===== config.mk =====
export PLATFORM = ihp-sg13g2
export DESIGN_NAME = mem_arbiter
export DESIGN_NICKNAME = d
export VERILOG_FILES = /design/src/rtl/mem_arbiter_pkg.sv /design/src/rtl/mem_arb_pick.sv /design/src/rtl/mem_arbiter.sv
export SDC_FILE = /design/constraint.sdc
export NUM_CORES = 1
export LEC_CHECK = 0
export ABC_AREA = 1
export BUFFER_PORTS_ARGS = -buffer_cell sg13g2_buf_2
export CORE_AREA = 18 18 194 197
export CTS_BUF_LIST = sg13g2_buf_16
export DETAILED_ROUTE_END_ITERATION = 10
export DIE_AREA = 0 0 212 215
export GPL_ROUTABILITY_DRIVEN = 1
export PLACE_DENSITY = 0.5
export SETUP_SLACK_MARGIN = 0.1
export SYNTH_ARGS = -nofsm -noshare
export SYNTH_HDL_FRONTEND = slang
export SYNTH_SLANG_ARGS = --single-unit
export TNS_END_PERCENT = 20

===== constraint.sdc =====
create_clock -name clk -period 1 [get_ports clk]
set_input_delay 0 -clock clk [delete_from_list [all_inputs] [get_ports clk]]
set_output_delay 0 -clock clk [all_outputs]
set_load 0.01 [all_outputs]

===== src/rtl/mem_arbiter_pkg.sv =====
// Shared definitions for the memory-port arbiter: FSM state encodings,
// owner identifiers and default geometry of the burst interface.
// Optional round-robin tie-break is selected by MEM_ARB_RR_EN.
package mem_arbiter_pkg;

    typedef enum logic [1:0] {
        ST_IDLE = 2'd0,
        ST_CMD  = 2'd1,
        ST_WR   = 2'd2,
        ST_RD   = 2'd3
    } state_t;

    typedef enum logic {
        OWN_IC = 1'b0,
        OWN_DC = 1'b1
    } owner_t;

    localparam int DEF_ADDR_W = 28;
    localparam int DEF_DATA_W = 128;
    localparam int DEF_BURST  = 4;
    localparam int DEF_BEAT_W = $clog2(DEF_BURST);

    // The requester that is not 'who'; used for round-robin tie-breaking.
    function automatic owner_t other_owner(input owner_t who);
        return (who == OWN_IC) ? OWN_DC : OWN_IC;
    endfunction

endpackage


===== src/rtl/mem_arb_pick.sv =====
// Combinational grant selection between icache and dcache requests.
// Without MEM_ARB_RR_EN a tie goes to the dcache; with MEM_ARB_RR_EN
// a tie goes to whichever requester did not win the previous grant.
import mem_arbiter_pkg::*;

module mem_arb_pick (
    input  logic   i_ic_valid,
    input  logic   i_dc_valid,
`ifdef MEM_ARB_RR_EN
    input  owner_t i_last_owner,
`endif
    output logic   o_grant_any,
    output owner_t o_grant_owner
);

    // Pick a winner; a lone requester always wins.
    always_comb begin
        o_grant_any   = i_ic_valid | i_dc_valid;
        o_grant_owner = OWN_IC;
        if (i_dc_valid && !i_ic_valid) begin
            o_grant_owner = OWN_DC;
        end else if (i_dc_valid && i_ic_valid) begin
`ifdef MEM_ARB_RR_EN
            o_grant_owner = other_owner(i_last_owner);
`else
            o_grant_owner = OWN_DC;
`endif
        end
    end

endmodule


===== src/rtl/mem_arbiter.sv =====
// Shares the off-chip memory port between icache and dcache misses:
// arbitration in IDLE, command phase in CMD, then a fixed-length write
// (WR) or read (RD) burst. Read beats are routed back with zero latency.
// Define MEM_ARB_RR_EN for round-robin tie-breaking instead of dcache priority.
import mem_arbiter_pkg::*;

module mem_arbiter #(
    parameter  int ADDR_W = DEF_ADDR_W,
    parameter  int DATA_W = DEF_DATA_W,
    parameter  int BURST  = DEF_BURST,
    localparam int BEAT_W = $clog2(BURST)
) (
    input  logic              clk,
    input  logic              rst,
    input  logic              ic_req_valid,
    input  logic [ADDR_W-1:0] ic_req_addr,
    output logic              ic_req_ready,
    output logic              ic_resp_valid,
    input  logic              dc_req_valid,
    input  logic              dc_req_rnw,
    input  logic [ADDR_W-1:0] dc_req_addr,
    output logic              dc_req_ready,
    input  logic [DATA_W-1:0] dc_wdata,
    output logic [BEAT_W-1:0] dc_wbeat,
    output logic              dc_resp_valid,
    output logic [DATA_W-1:0] resp_data,
    output logic              resp_last,
    output logic              mem_req_valid,
    output logic              mem_req_rnw,
    output logic [ADDR_W-1:0] mem_req_addr,
    input  logic              mem_req_ready,
    output logic              mem_wdata_valid,
    output logic [DATA_W-1:0] mem_wdata,
    input  logic              mem_wdata_ready,
    input  logic              mem_rdata_valid,
    input  logic [DATA_W-1:0] mem_rdata,
    output logic              stall
);

    localparam logic [BEAT_W-1:0] LAST_BEAT = BEAT_W'(BURST - 1);

    state_t              r_state;
    owner_t              r_owner;
    logic                r_rnw;
    logic [ADDR_W-1:0]   r_addr;
    logic [BEAT_W-1:0]   r_beat;

    logic                w_grant_any;
    owner_t              w_grant_owner;
    logic                w_idle;
    logic                w_grant;
    logic                w_rd_beat;

`ifdef MEM_ARB_RR_EN
    owner_t              r_last_owner;
`endif

    mem_arb_pick u_pick (
        .i_ic_valid    (ic_req_valid),
        .i_dc_valid    (dc_req_valid),
`ifdef MEM_ARB_RR_EN
        .i_last_owner  (r_last_owner),
`endif
        .o_grant_any   (w_grant_any),
        .o_grant_owner (w_grant_owner)
    );

    assign w_idle    = (r_state == ST_IDLE);
    assign w_grant   = w_idle & w_grant_any;
    assign w_rd_beat = (r_state == ST_RD) & mem_rdata_valid;

    // Main sequencer: latch the winning request, then run command and burst.
    always_ff @(posedge clk or posedge rst) begin
        if (rst) begin
            r_state <= ST_IDLE;
            r_owner <= OWN_IC;
            r_rnw   <= 1'b1;
            r_addr  <= '0;
            r_beat  <= '0;
        end else begin
            case (r_state)
                ST_IDLE: begin
                    if (w_grant_any) begin
                        r_owner <= w_grant_owner;
                        r_rnw   <= (w_grant_owner == OWN_IC) ? 1'b1 : dc_req_rnw;
                        r_addr  <= (w_grant_owner == OWN_IC) ? ic_req_addr : dc_req_addr;
                        r_state <= ST_CMD;
                    end
                end
                ST_CMD: begin
                    if (mem_req_ready) begin
                        r_beat  <= '0;
                        r_state <= r_rnw ? ST_RD : ST_WR;
                    end
                end
                ST_WR: begin
                    if (mem_wdata_ready) begin
                        r_beat <= r_beat + BEAT_W'(1);
                        if (r_beat == LAST_BEAT) begin
                            r_state <= ST_IDLE;
                        end
                    end
                end
                ST_RD: begin
                    if (mem_rdata_valid) begin
                        r_beat <= r_beat + BEAT_W'(1);
                        if (r_beat == LAST_BEAT) begin
                            r_state <= ST_IDLE;
                        end
                    end
                end
                default: r_state <= ST_IDLE;
            endcase
        end
    end

`ifdef MEM_ARB_RR_EN
    // Remember the most recent winner so the next tie goes the other way.
    always_ff @(posedge clk or posedge rst) begin
        if (rst) begin
            r_last_owner <= OWN_IC;
        end else if (w_grant) begin
            r_last_owner <= w_grant_owner;
        end
    end
`endif

    // Output decode from the registered state and latched command.
    always_comb begin
        ic_req_ready    = w_grant & (w_grant_owner == OWN_IC);
        dc_req_ready    = w_grant & (w_grant_owner == OWN_DC);
        mem_req_valid   = (r_state == ST_CMD);
        mem_req_rnw     = r_rnw;
        mem_req_addr    = r_addr;
        mem_wdata_valid = (r_state == ST_WR);
        mem_wdata       = dc_wdata;
        dc_wbeat        = r_beat;
        ic_resp_valid   = w_rd_beat & (r_owner == OWN_IC);
        dc_resp_valid   = w_rd_beat & (r_owner == OWN_DC);
        resp_data       = mem_rdata;
        resp_last       = w_rd_beat & (r_beat == LAST_BEAT);
        stall           = ~w_idle | ic_req_valid | dc_req_valid;
    end

endmodule

==> Yosys cells after proc, flatten, opt, wreduce, memory -nomap -nowiden <==
Index checks and enable logic that the tools add are counted.
W data, S select, Z words.
{ "totals": {"ff_bits": 34, "input_bits": 320, "out_inout_bits": 295, "wordCells": 50} }
{ "classes": {"n_addsub": 1, "eq_ne": 8, "mux": 15, "bitwise_logic": 13, "n_reduce_logical": 8} }
{ "ops": {"columns": ["cell", "n"], "rows": [
  ["$mux W28", 1],
  ["$mux W2", 8],
  ["$pmux W2 S4", 1],
  ["$reduce_and A4 Y1", 2],
  ["$and A1 B1 Y1", 7],
  ["$eq A2 B2 Y1 const B", 3],
  ["$pmux W2 S3", 1],
  ["$mux W1", 4],
  ["$ne A2 B1 Y1 const B", 2],
  ["$ne A2 B2 Y1 const B", 2],
  ["$not A1 Y1", 3],
  ["$or A1 B1 Y1", 3],
  ["$reduce_bool A3 Y1", 1],
  ["$add A2 B1 Y2 const B", 1],
  ["$eq A2 B1 Y1 const B", 1],
  ["$logic_and A1 B1 Y1", 2],
  ["$logic_not A2 Y1", 1],
  ["$reduce_and A2 Y1", 1],
  ["$logic_not A1 Y1", 1]
]} }

==> Longest topological paths before layout <==
Gate-level depths: netlist (run 1).
{ "logic_depth": {"ltp_word": 5, "ltp_mapped": 9, "mapped_depth_nobuf": 7} }

==> By module <==
A second synthesis (run 1) with hierarchy kept.
{ "hier_totals": {"hier_cells": 469, "area_unflattened_um2": 4922.4} }
{ "modules_own_cells": {"columns": ["module", "n_inst", "cells_each", "area_per_inst_um2", "seq_area_each_um2"], "rows": [
  ["mem_arbiter", 1, 465, 4889.7, 1665.6],
  ["mem_arb_pick", 1, 4, 32.7, 0.0]
]} }

==> Least setup slack after synthesis (run 1) <==
No wires, ideal clock.
{ "synth_timing": {"path_kind": "register -> register", "from": "register r_state[1]", "to": "register r_addr[0], in the netlist mem_req_addr[0]", "setup_time_ns": 0.119, "arrival_time_ns": 0.776, "required_ns": 0.881, "setup_slack_ns": 0.106, "stages_incl_launch_ff": 10, "n_path_buf": 3, "period_less_slack_ns": 0.894, "path_cell_list": "dfrbpq_1 > buf_8 > nor2_2 > nor2b_2 > buf_8 > nand2_2 > inv_4 > buf_8 > nand2_2 > nand3_1"} }
{ "synth_via": {"elab_chain_cells": 2} }
{ "synth_lines": {"columns": ["element", "line_no", "source"], "rows": [
  ["start: declaration", "mem_arbiter.sv:42", "state_t r_state;"],
  ["start signal: assignment", "mem_arbiter.sv:93", "r_state <= r_rnw ? ST_RD : ST_WR;"],
  ["$logic_not A2 Y1", "mem_arbiter.sv:81", "case (r_state)"],
  ["$reduce_and A2 Y1 (no line)", null, null],
  ["end signal: assignment", "mem_arbiter.sv:86", "r_addr <= (w_grant_owner == OWN_IC) ? ic_req_addr : dc_req_addr;"],
  ["end: declaration", "mem_arbiter.sv:45", "logic [ADDR_W-1:0] r_addr;"]
]} }
Every way passes these cells.
A chain may end at the register's enable or synchronous reset.

==> Worst setup path in the final report (run 1) <==
{ "layout_timing": {"from": "register r_state[1]", "to": "output ic_req_ready"} }
{ "layout_via": {"elab_chain_cells": 3} }
{ "layout_lines": {"columns": ["element", "line_no", "source"], "rows": [
  ["$logic_not A2 Y1", "mem_arbiter.sv:68", "assign w_idle = (r_state == ST_IDLE);"],
  ["$and A1 B1 Y1", "mem_arbiter.sv:69", "assign w_grant = w_idle & w_grant_any;"],
  ["$and A1 B1 Y1", "mem_arbiter.sv:130", "ic_req_ready = w_grant & (w_grant_owner == OWN_IC);"],
  ["end: declaration", "mem_arbiter.sv:17", "output logic ic_req_ready,"]
]} }
Every way passes these cells.

==> impl_results.md, run 1 <==
* Rows at 47
* Iter 0 DRT Violations at 60
* Initial antenna violation count at 0
* Tap Count at 0
* Max clock buf depth at 2
* Net Count, Synth at 784
* Cells after Synth at 464
* Vias per cell at 6.409
* Global placement routability congestion at 0.5398
* Status: complete, no violations
* H-tree depth at 3
* Largest net degree at the start of global routing at 9
* Die area at 45,580 sq um
* Clk sinks at 34
* Max Freq at 1115 MHz
* Antenna-violating nets left at 0
* Setup CP Type: flip-flop to primary output
* Chip Width at 212 um
* Count of final setup violators at 0
* Clock power share at 28.0%
* Crit-path max FO at 8
* CTS root buf: buf_16
* Critical Path Max Stage Delay at 180 ps
* Top post-synthesis cells by area: buf_1 (37%), dfrbpq_1 (33%), nand2_1 (6.4%)
* PwrDens at 1327 nW/um^2
* FILL cells at 2,308
* Crit. End Element: primary output
* RSZ-0062 raised after global routing: yes
* Origin of the critical flop-to-flop path: r_state[1]
* Antenna diodes at 0
* Min Tclk post-route at 897.1 ps
* Crit path DAT at 900 ps
* Vias at 2,243
* Synth unique cells at 18
* # IOs at 615
* Cell chain of the critical path: nor2_2 -> nor2b_2 -> nand2_2 -> inv_4 -> buf_16 -> buf_16
* Post-Place Cell Area at 4231 sq um
* Worst setup margin at 102.9 ps
* Port Buf Inserts at 102
* Layout area overhead at -1.158%
* Remaining global-route overflow at 0
* Setup crit start: r_state[1]
* Logic pwr share at 27.9%
* Slew margin rel. at 92.83%
* Initial Util at 16.06%
* Sw frac at 24.85%
* CTS tree: built
* Final Cycle Share at 89.71%
* Actual slew at the worst max-slew pin at 179.8 ps
* Clock Pin Slew Worst Setup and Hold Paths at 20 ps
* Synth area leader: buf_1
* Slowest stage cell, crit path: dfrbpq_2
* Number of max-fanout violations in the final report at 0
* DR WL/cell at 47.35 um
* Vias in the first global route at 2,453
* Setup_tns at 0 ps
* First-pass GRT wire length at 22,040 um
* Share of cells above drive strength 1 at 43.14%
* Internal power at 4939 uW
* Residual DRC count at 0
* Clk_skew at 3.300 ps
* Peak supply drop at 7.736 mV
* Worst path bufs/invs at 3
* Worst-Skew Late Latency at 160 ps
* Sequential share of the synthesized area at 33.22%
* Pleak at 1.668 uW
* Part of the power in registers at 44.2%
* CP delay by family, top: simple AND/OR/NAND/NOR gates
* Max-Cap Viols at 0
* Dpl ws at 50.58 ps
* CP required at 1000 ps
* CP most frequent cell: buf_16
* #FFs+latches synth at 34
* Final slew viol count at 0
* Post-DP HPWL at 13,470 um
* # nets final at 666
* Die height at 215 um
* Net Switching at 1634 uW
* Hold Crit Start: dc_wdata[104]
* Gr usage total at 4.701%
* Mapped cell area at 5013 sq um
* Final Util at 15.88%
* Area share of the largest cell type after synthesis at 37.50%
* Critical path startpoint category: flip-flop
* Drt first pass iters at 6
* Synth warn at 1
* CTS buffer count at 9
* Final hold violations at 0
* Cell area after layout at 4955 sq um
* Syn Area/Cell at 10.80 sq um
* Worst hold path type: input pin to primary output
* Register area at 1667 sq um
* Core area at 31,210 sq um
* Post-synth top flop: dfrbpq_1
* Area of the multi-input gates at 1306 sq um
* Total wire length at 16,570 um
==> final timing paths <==
kind                                    endpoint  slack [ps]  depth (start not counted)
worst max-delay path                ic_req_ready         100                          6
worst min-delay path              mem_wdata[104]       0.008                          0
worst max register to register   mem_req_addr[4]         110                          6
worst min register to register  mem_req_addr[18]         300                          2
max in group asynchronous       mem_req_addr[23]         580                          4
min in group asynchronous            dc_wbeat[0]         210                          3
==> flip-flops by register name, summed over array words and instances (netlist names) <==
name and count:
dc_wbeat 2, mem_req_addr 28, mem_req_rnw 1, r_owner 1, r_state 2
==> cells by family after synthesis <==
| kind of cell | synth area share, % |
|---|---|
| flops | 33.22 |
| buf+inv | 41.26 |
| simple gates | 18.82 |
| compound gates | 6.696 |
==> metrics by stage <==
step	instances	hold WS (ps)	total power, uW
2_1_floorplan	464	66.92	4064
3_3_place_gp	325	0.04008	4575
3_5_place_dp	325	0.04008	4581
4_1_cts	344	0.04008	6467
5_1_grt	350	0.06705	6937
6_report	350	0.007539	6574
==> power by group through the flow <==
stage | sequential (uW) | clock, uW | combinational [uW]
6_report | 2900 | 1840 | 1830
5_1_grt | 2960 | 1930 | 2040
4_1_cts | 2910 | 1870 | 1690
3_5_place_dp | 2910 | 0 | 1670
3_3_place_gp | 2930 | 0 | 1650
2_1_floorplan | 3000 | 0 | 1070
==> cells in the final DEF, fill, tap and decap left out <==
cell,n
inv_4,2
nand3_1,17
o21ai_1,18
dfrbpq_1,33
dlygate4sd3_1,2
inv_1,15
buf_16,12
nor2_2,4
buf_4,1
nand2_1,44
nor2b_2,1
nand2b_1,16
buf_8,8
nand2_2,10
dfrbpq_2,1
buf_2,109
nor2b_1,2
a21oi_2,3
buf_1,15
a21oi_1,16
nor2_1,21
==> routing by layer <==
metal / vias up / GRT usage [%] / wire length, um
Metal5: - / 0.2982 / 323
Metal4: 24 / 2.698 / 1855
Metal3: 164 / 8.137 / 7682
Metal2: 1079 / 7.887 / 6711
Metal1: 976 / - / -
==> final cells by class <==
class	instances	share of cell area (%)
Inverter	11	1.428
Timing Repair Buffer	138	29.66
Clock buffer	9	8.239
Sequential cell	34	33.65
Clock inverter	6	0.6591
Multi-Input combinational cell	152	26.36
==> synthesized netlist by cell type, types with 2 or more instances <==
library cell	n
a21oi_1	19
buf_1	259
buf_2	4
buf_8	3
dfrbpq_1	34
inv_1	9
nand2_1	44
nand2_2	10
nand2b_1	16
nand3_1	17
nor2_1	24
nor2b_1	2
o21ai_1	18
==> timing repair <==
item / CTS / global route
setup endpoints to repair: 25 / 36
hold endpoints to repair: 2 / 0
hold buffers: 2 / 0
pin swaps: 1 / 3
setup buffers: 2 / 6
gates resized for setup: 3 / 23
No activity file was read; power rests on OpenSTA's default activity.
==> run 2: changes to the inputs <==
HOLD_SLACK_MARGIN = 0.1   (was unset)
==> impl_results.md, run 2 (same netlist as run 1, synthesis figures left out) <==
* H-tree depth at 3 (unchanged)
* Iter 0 DRT Violations at 112 (+87%)
* Remaining global-route overflow at 0 (unchanged)
* Total wire length at 27,420 um (+65%)
* Max-Cap Viols at 0 (unchanged)
* CP required at 1000 ps (about the same)
* CTS tree: built
* Vias at 2,964 (+32%)
* Net Switching at 1872 uW (+15%)
* Critical Path Max Stage Delay at 190 ps (about the same)
* Setup_tns at 0 ps (unchanged)
* Gr usage total at 5.991% (+1.3 points)
* Top layer in use: Metal5
* Final hold violations at 0 (unchanged)
* Share of cells above drive strength 1 at 28.13% (-15 points)
* Largest net degree at the start of global routing at 9 (unchanged)
* DR WL/cell at 50.41 um (+6.5%)
* Crit-path max FO at 8 (unchanged)
* Die area at 45,580 sq um (unchanged)
* Cell count of the worst reg-to-reg path at 6 (unchanged)
* Worst setup margin at 102.9 ps (-0.007000 ps)
* Final slew viol count at 0 (unchanged)
* Die height at 215 um (unchanged)
* Vias per cell at 5.449 (-15%)
* Chip Width at 212 um (unchanged)
* WL Metal4 at 1784 um (-3.8%)
* First-pass GRT wire length at 28,530 um (+29%)
* Crit path DAT at 900 ps (about the same)
* Count of final setup violators at 0 (unchanged)
* Worst r2r dst: mem_req_addr[4]
* Setup CP Type: flip-flop to primary output
* Initial antenna violation count at 0 (unchanged)
* Most common cell after layout, fill and taps aside: dlygate4sd3_1
* Tap Count at 0 (unchanged)
* Critical path startpoint category: flip-flop
* Hold Path End: mem_wdata[62]
* Dpl ws at 50.58 ps (unchanged)
* Reg2reg setup slack at 110 ps (about the same)
* Min Tclk post-route at 897.1 ps (+0.007000 ps)
* CTS buffer count at 9 (unchanged)
* Hold path depth at 0 (unchanged)
* Antenna-violating nets left at 0 (unchanged)
* # IOs at 615 (unchanged)
* FILL cells at 2,086 (-9.6%)
* Global placement routability congestion at 0.5398 (unchanged)
* Actual slew at the worst max-slew pin at 178.4 ps (-1.455 ps)
* RSZ-0062 raised after global routing: yes
* Hold Crit Start: dc_wdata[62]
* Initial Util at 16.06% (unchanged)
* Vias in the first global route at 2,960 (+21%)
* Pleak at 1.543 uW (-7.5%)
* Crit. End Element: primary output
* Post-DP HPWL at 13,470 um (unchanged)
* # nets final at 860 (+29%)
* Sw frac at 25.95% (+1.1 points)
* Antenna diodes at 0 (unchanged)
* Worst hold path type: input pin to primary output
* Logic pwr share at 34.2% (+6.3 points)
* CTS root buf: buf_16
* Origin of the critical flop-to-flop path: r_state[1]
* Part of the power in registers at 40.3% (-3.9 points)
* Rows at 47 (unchanged)
* Worst-Skew Late Latency at 160 ps (about the same)
* Max Freq at 1115 MHz (about the same)
* Final Cycle Share at 89.71% (about the same)
* Residual DRC count at 0 (unchanged)
* Slowest stage cell, crit path: nor2b_2
* Drt first pass iters at 4 (-2)
* PwrDens at 882.3 nW/um^2 (-34%)
* Slew margin rel. at 92.89% (about the same)
* Clock Pin Slew Worst Setup and Hold Paths at 20 ps (about the same)
* Cell chain of the critical path: nor2_2 -> nor2b_2 -> nand2_2 -> inv_4 -> buf_16 -> buf_16
* Max clock buf depth at 2 (unchanged)
* Number of max-fanout violations in the final report at 0 (unchanged)
* Peak supply drop at 22.19 mV (+190%)
* Internal power at 5339 uW (+8.1%)
* Port Buf Inserts at 102 (unchanged)
* Core area at 31,210 sq um (unchanged)
* Layout area overhead at 63.08%
* Metal2 wire length at 12,790 um (+91%)
* Status: complete, no violations
* Clk_skew at 3.264 ps (-0.03609 ps)
* Max reg flops at 28 (unchanged)
* Clock power share at 25.5% (-2.5 points)
* Metal3 Wirelength at 12,690 um (+65%)
* Clk sinks at 34 (unchanged)
* CP most frequent cell: buf_16
* Commonest non-fill, non-tap cells in the layout: dlygate4sd3_1 (202), buf_2 (110), nand2_1 (44), dfrbpq_1 (33), nor2_1 (21)
-- run 2: cell count changes in the layout (fill, tap and decap cells not counted), sizes merged --
cell,delta
dlygate4sd3,+200
buf,-6
-- run 2: layout make-up --
class / count / area (sq um) / share of cell area (%)
flip-flops and latches: 34 / 1667 / 20.39
clock inverters: 6 / 32.66 / 0.3995
repair buffers: 332 / 4685 / 57.30
clock buffers: 9 / 408.2 / 4.993
inverters: 11 / 70.76 / 0.8655
multi-input cells: 152 / 1312 / 16.05
-- run 2: routing by layer --
layer | vias up | track usage, %
Metal3 | 96 | 10.14
Metal5 | - | 0.3441
Metal1 | 1363 | -
Metal4 | 14 | 2.629
Metal2 | 1491 | 11.21
-- run 2: how the worst max path moves through the flow --
stage | startpoint | endpoint | slack [ps] | depth (start not counted)
floorplan | r_state[1] | mem_req_addr[0] | 110 | 9
global route | r_state[1] | ic_req_ready | 30 | 6
finish | r_state[1] | ic_req_ready | 100 | 6
global placement | r_state[1] | dc_wbeat[1] | 80 | 7
detailed placement | r_state[1] | mem_req_addr[6] | 50 | 6
CTS | r_state[0] | ic_req_ready | 80 | 6
-- run 2: timing repair --
item                       in CTS  in global routing
gates resized for setup         3                 24
pin swaps                       1                  2
hold buffers                  101                101
hold endpoints to repair      286                182
setup endpoints to repair      25                 36
setup buffers                   2                  0
-- run 2: power groups by stage --
stage	Clock, uW	Sequential, uW	Combinational, uW
floorplan	0	3000	1070
global placement	0	2930	1650
detailed placement	0	2910	1670
CTS	1870	2910	2000
global route	1930	2970	2680
finish	1840	2910	2470
-- run 2: critical path: cells and delay by family (launching register included) --
kind	cells	cell delay, ps
and+or+nand+nor	3	360
buffers and inverters	3	190
DFF	1	180
-- run 2: per-stage QoR --
stage / instances / power (uW) / util [%] / instance area (sq um) / hold WS [ps]
4_1_cts: 443 / 6777 / 20.33 / 6347 / 0.08565
5_1_grt: 544 / 7581 / 26.19 / 8176 / 0.8655
2_1_floorplan: 464 / 4064 / - / 5013 / 66.92
3_5_place_dp: 325 / 4581 / 13.56 / 4231 / 0.04008
3_3_place_gp: 325 / 4575 / 13.56 / 4231 / 0.04008
6_report: 544 / 7213 / 26.19 / 8176 / 0.1162
